## src/rtl/window_feeder.sv

```systemverilog
// Serial-to-window front end: collects signed samples into 9-sample windows
// and presents each window as a parallel bus together with its exact sum.
module window_feeder #(
   parameter int SLIDE = 0,
   parameter int DW    = 6
) (
   input  logic            clk,
   input  logic            reset,
   input  logic            flush,
   input  logic            in_valid,
   output logic            in_ready,
   input  logic [DW-1:0]   in_data,
   output logic            out_valid,
   input  logic            out_ready,
   output logic [9*DW-1:0] win,
   output logic [DW+3:0]   win_sum,
   output logic [3:0]      fill_cnt
);

   localparam int SW = DW + 4;

   typedef enum logic {O_EMPTY, O_FULL} ostate_t;

   function automatic logic signed [SW-1:0] sext(input logic signed [DW-1:0] x);
      return {{(SW-DW){x[DW-1]}}, x};
   endfunction

   logic signed [DW-1:0] sr_q [9];
   logic signed [DW-1:0] sr_d [9];
   logic signed [DW-1:0] shift_w [9];
   logic signed [SW-1:0] sum_q, sum_d, sum_upd, evict;
   logic [3:0]           fill_q, fill_d;
   logic [9*DW-1:0]      win_q, win_d, win_new;
   logic signed [SW-1:0] wsum_q, wsum_d;
   ostate_t              ost_q, ost_d;
   logic signed [DW-1:0] din;
   logic                 armed, accept, complete;

   assign din      = in_data;
   assign armed    = (fill_q == 4'd8);
   // A stalled window only blocks the sample that would overwrite it.
   assign in_ready = ~flush & ~((ost_q == O_FULL) & ~out_ready & armed);
   assign accept   = in_valid & in_ready;
   assign complete = accept & armed;

   always_comb begin
      for (int k = 0; k < 8; k++) shift_w[k] = sr_q[k+1];
      shift_w[8] = din;
      for (int k = 0; k < 9; k++) win_new[k*DW +: DW] = shift_w[k];
      // In block mode slot 0 belongs to the previous window, never to the running sum.
      evict   = (SLIDE != 0) ? sext(sr_q[0]) : '0;
      sum_upd = sum_q + sext(din) - evict;
   end

   always_comb begin
      sr_d   = sr_q;
      sum_d  = sum_q;
      fill_d = fill_q;
      win_d  = win_q;
      wsum_d = wsum_q;
      if (flush) begin
         for (int k = 0; k < 9; k++) sr_d[k] = '0;
         sum_d  = '0;
         fill_d = 4'd0;
      end else if (accept) begin
         sr_d = shift_w;
         if (complete) begin
            win_d  = win_new;
            wsum_d = sum_upd;
            fill_d = (SLIDE != 0) ? 4'd8 : 4'd0;
            sum_d  = (SLIDE != 0) ? sum_upd : '0;
         end else begin
            fill_d = fill_q + 4'd1;
            sum_d  = sum_upd;
         end
      end
   end

   always_comb begin
      ost_d = ost_q;
      if (complete)
         ost_d = O_FULL;
      else if ((ost_q == O_FULL) && out_ready)
         ost_d = O_EMPTY;
   end

   always_ff @(posedge clk or posedge reset) begin
      if (reset) begin
         for (int k = 0; k < 9; k++) sr_q[k] <= '0;
         sum_q  <= '0;
         fill_q <= 4'd0;
         win_q  <= '0;
         wsum_q <= '0;
         ost_q  <= O_EMPTY;
      end else begin
         sr_q   <= sr_d;
         sum_q  <= sum_d;
         fill_q <= fill_d;
         win_q  <= win_d;
         wsum_q <= wsum_d;
         ost_q  <= ost_d;
      end
   end

   assign out_valid = (ost_q == O_FULL);
   assign win       = win_q;
   assign win_sum   = wsum_q;
   assign fill_cnt  = fill_q;

endmodule

```

## config.mk

```make
export PLATFORM = asap7
export DESIGN_NAME = window_feeder
export DESIGN_NICKNAME = d
export VERILOG_FILES = /design/src/rtl/window_feeder.sv
export SDC_FILE = /design/constraint.sdc
export NUM_CORES = 1
export LEC_CHECK = 0
export ABC_AREA = 1
export BUFFER_PORTS_ARGS = -buffer_cell BUFx2_ASAP7_75t_R
export CAP_MARGIN = 20
export CORE_MARGIN = 1
export CORE_UTILIZATION = 40
export CORNER = BC
export DETAILED_ROUTE_END_ITERATION = 12
export GPL_TIMING_DRIVEN = 0
export HOLD_SLACK_MARGIN = 6.0
export PLACE_DENSITY = 0.71
export SETUP_SLACK_MARGIN = 2.0
export SYNTH_ARGS = -nofsm -noshare
export SYNTH_HDL_FRONTEND = slang
export SYNTH_SLANG_ARGS = --single-unit
```

## constraint.sdc

```tcl
# times in ps, capacitances in fF
create_clock -name clk -period 340 [get_ports clk]
set_clock_uncertainty 15 [all_clocks]
set_input_delay 34 -clock clk [delete_from_list [all_inputs] [get_ports clk]]
set_output_delay 34 -clock clk [all_outputs]
set_load 3 [all_outputs]
```

==> run_results.csv <==
group,metric,value,unit
timing,final.setup.tns,0,ps
timing,worst_slew_margin_rel,61.5,%
global_routing,gr-total-overflow,0,
placement,finalWeightedCongestion,0.545,
synthesis,post-synth-top-area-cell,"DFFASRHQNx1_ASAP7_75t_R",
outcome,run_status,"completed",
timing,worstMarginPinSlew,123,ps
global_routing,grtUsageTotal,7.35,%
clocking,root_buffer_selected_by_cts,"BUFx4_ASAP7_75t_R",
timing,maxClockFrequency,3930,MHz
floorplanning,i_o_pin_count,81,
clocking,clkTransAtPathRegs,12,ps
synthesis,number_of_cells_produced_by_synthesis,561,
route,dr_total_vias,5511,
synthesis,synth_sequential_area_ratio,55.5,%
timing,final_min_period_over_clock_period,74.9,%
setup_path,r2r.worst_path.cells,8,
setup_path,timing.rr.start,"fill_cnt[0]",
setup_path,critical_path.startpoint_type,"flip-flop",
power,irDropWorstVdd,3490,µV
floorplanning,core_area,214,µm²
synthesis,synth-warning-count,1,
synthesis,synthMostInstantiatedCell,"INVx1_ASAP7_75t_R",
timing,final_max_slew_viol_count,0,
setup_path,arrival,206,ps
synthesis,ys_top_cells_by_area,"DFFASRHQNx1_ASAP7_75t_R, NOR2x1_ASAP7_75t_R, AO22x1_ASAP7_75t_R",
setup_path,worstPathMaxFanout,5,
synthesis,post-synth-top-area-fraction,55.5,%
global_routing,grt_first_pass_wirelength,2620,µm
route,routedWlPerCell,1.71,µm
synthesis,postSynth.asyncResetShare,100,%
synthesis,synth_flop_cell,"DFFASRHQNx1_ASAP7_75t_R",
timing,setup_repair_after_global_routing_missed_its_margin,"false",
floorplanning,placement_rows,54,
placement,io_buffers,79,
layout,flow.area_growth_from_synthesis,25.9,%
placement,post-place-cells,876,
setup_path,critPathSlowestCell,"DFFASRHQNx1_ASAP7_75t_R",
global_routing,grt_m4_use,2.29,%
synthesis,syn_area,86.7,µm²
synthesis,post_synth_num_cell_types,31,
layout,stdcell_count,941,
layout,drive_above_1_share,30.9,%
setup_path,critical_path_capture_point_type,"output port",
route,drt_wl_total,1610,µm
clocking,cts_tree,"done",
floorplanning,chipWidth,16.7,µm
synthesis,ys_ff_latch,127,
timing,timing.final.crit_period,255,ps
global_routing,global_route.usage.m2,16.8,%
route,detail_route.iter0.violations,86,
timing,holdWs,5.71,ps
route,vias_per_cell,5.86,
clocking,insertion_delay,64,ps
min_path,hold_class,"in2async",
route,drt.antenna.violating_nets,0,
clocking,clock_sink_count,127,
layout,layout.nets,834,
global_routing,grtUsagem3,14.8,%
global_routing,grt_pass1_vias,5282,
timing,setup_violations,0,
layout,insertedDiodeCount,0,
floorplanning,dieHeight,16.7,µm
clocking,clock_tree.htree_level_count,4,
timing,hold_viol,0,
route,firstDrtPassIters,2,
global_routing,maximum_number_of_pins_on_one_net_before_global_route_repair,55,
placement,hpwlAfterDp,1160,µm
setup_path,critPathMaxStageDelay,54,ps
setup_path,critPathRequiredTime,291,ps
global_routing,top_usage_layer,"M2",
floorplanning,die_area,280,µm²
clocking,cts_max_path_buffers,2,
setup_path,worst-r2r-setup-slack,92,ps
layout,fill_cells,1089,
clocking,postCtsSetupRepairBufs,0,
setup_path,crit_path_cell_trace,"INVx2 -> OR4x2 -> OA21x2 -> BUFx2",
synthesis,synth_commonest_cells,"INVx1_ASAP7_75t_R, DFFASRHQNx1_ASAP7_75t_R, NOR2x1_ASAP7_75t_R",
power,cellPowerDensity,13200,nW/µm²
synthesis,syn_avg_cell_area,0.155,µm²
job,cap_violations,0,
setup_path,worst-setup-path-type,"reg2out",
power,power.static_leakage,0.0566,µW
setup_path,terminus_of_the_critical_flop_to_flop_path,"win[48]",
floorplanning,start_util,40.5,%
route,route.detailed.drc,0,
clocking,tritoncts.num_buffers,17,
## worst max-delay path, delay by kind of cell, from the launching register on
family | cells | cell delay [ps]
flops | 1 | 54
simple gates | 1 | 38
buf+inv | 2 | 29
compound gates | 1 | 23
## final cells by class
class | instances | area [µm²] | share of cell area [%]
buffer | 26 | 3.44 | 3.15
clock buffer | 21 | 4.07 | 3.73
clock inverter | 9 | 0.729 | 0.668
inverter | 140 | 6.27 | 5.74
multi-input combinational | 267 | 28.8 | 26.4
sequential | 127 | 48.1 | 44.1
tap | 108 | 3.15 | 2.89
tie | 127 | 5.55 | 5.09
timing repair buffer | 116 | 8.95 | 8.20
## logic make-up (layout without fill, tap and decap cells)
logic type / Yosys count / after routing / share of synthesized area [%]
buffers and inverters: 166 / 312 / 11.2
AO/OA/AOI/OAI: 146 / 146 / 19.3
flip-flops: 127 / 127 / 55.5
AND/OR/NAND/NOR: 103 / 103 / 10.6
XOR/XNOR: 17 / 17 / 3.14
adder cells (fa/ha/maj): 1 / 1 / 0.235
other: 1 / 127 / 0.0505
## power by group
| part | switching (µW) | internal [µW] |
|---|---|---|
| Sequential | 38.5 | 486 |
| Combinational | 179 | 160 |
| Clock | 234 | 346 |
## flip-flops by register name, indices dropped and copies added (netlist names)
name	flops
win	54
shift_w	48
sum_q	10
win_sum	10
fill_cnt	4
out_valid	1
## what timing repair did
item / 4_1_cts / 5_1_grt
hold endpoints to repair: 57 / 0
hold buffers: 35 / 0
resized for setup: 0 / 0
setup endpoints to repair: 0 / 0
## per-stage QoR
step	utilization (%)	area, µm²	worst slack, ps	power, µW
floorplan	-	92.2	54.9	797
global placement	47.2	101	-14.4	865
detailed placement	47.5	102	104	864
CTS	51.0	109	84.3	1450
global route	51.0	109	76.3	1490
finish	51.0	109	85.4	1440
## worst max-delay path by stage
stage	from	to	slack, ps
after floorplan	reset	fill_cnt[0]	55
after global placement	reset	win[26]	-14
after detailed placement	fill_cnt[0]	win[8]	104
after CTS	fill_cnt[0]	in_ready	84
after global routing	fill_cnt[0]	in_ready	76
final	fill_cnt[0]	in_ready	85
## layout by cell type (no fill, tap or decap), drive strengths merged, types with 6 or more instances in the layout
cell	Yosys	final
AO22	49	49
AO21	65	65
NOR2	74	74
XOR2	13	13
OA21	6	6
BUF	26	163
INV	140	149
AOI21	8	8
DFFASRHQN	127	127
OAI21	12	12
NAND2	19	19
TIEHI	1	127
## per-layer routing
metal,vias to the layer above,routed length (µm)
M5,0,46
M4,61,116
M6,0,0
M7,-,0
M3,268,814
M2,3051,632
M1,2131,-
No activity file was read; power rests on OpenSTA's default activity.
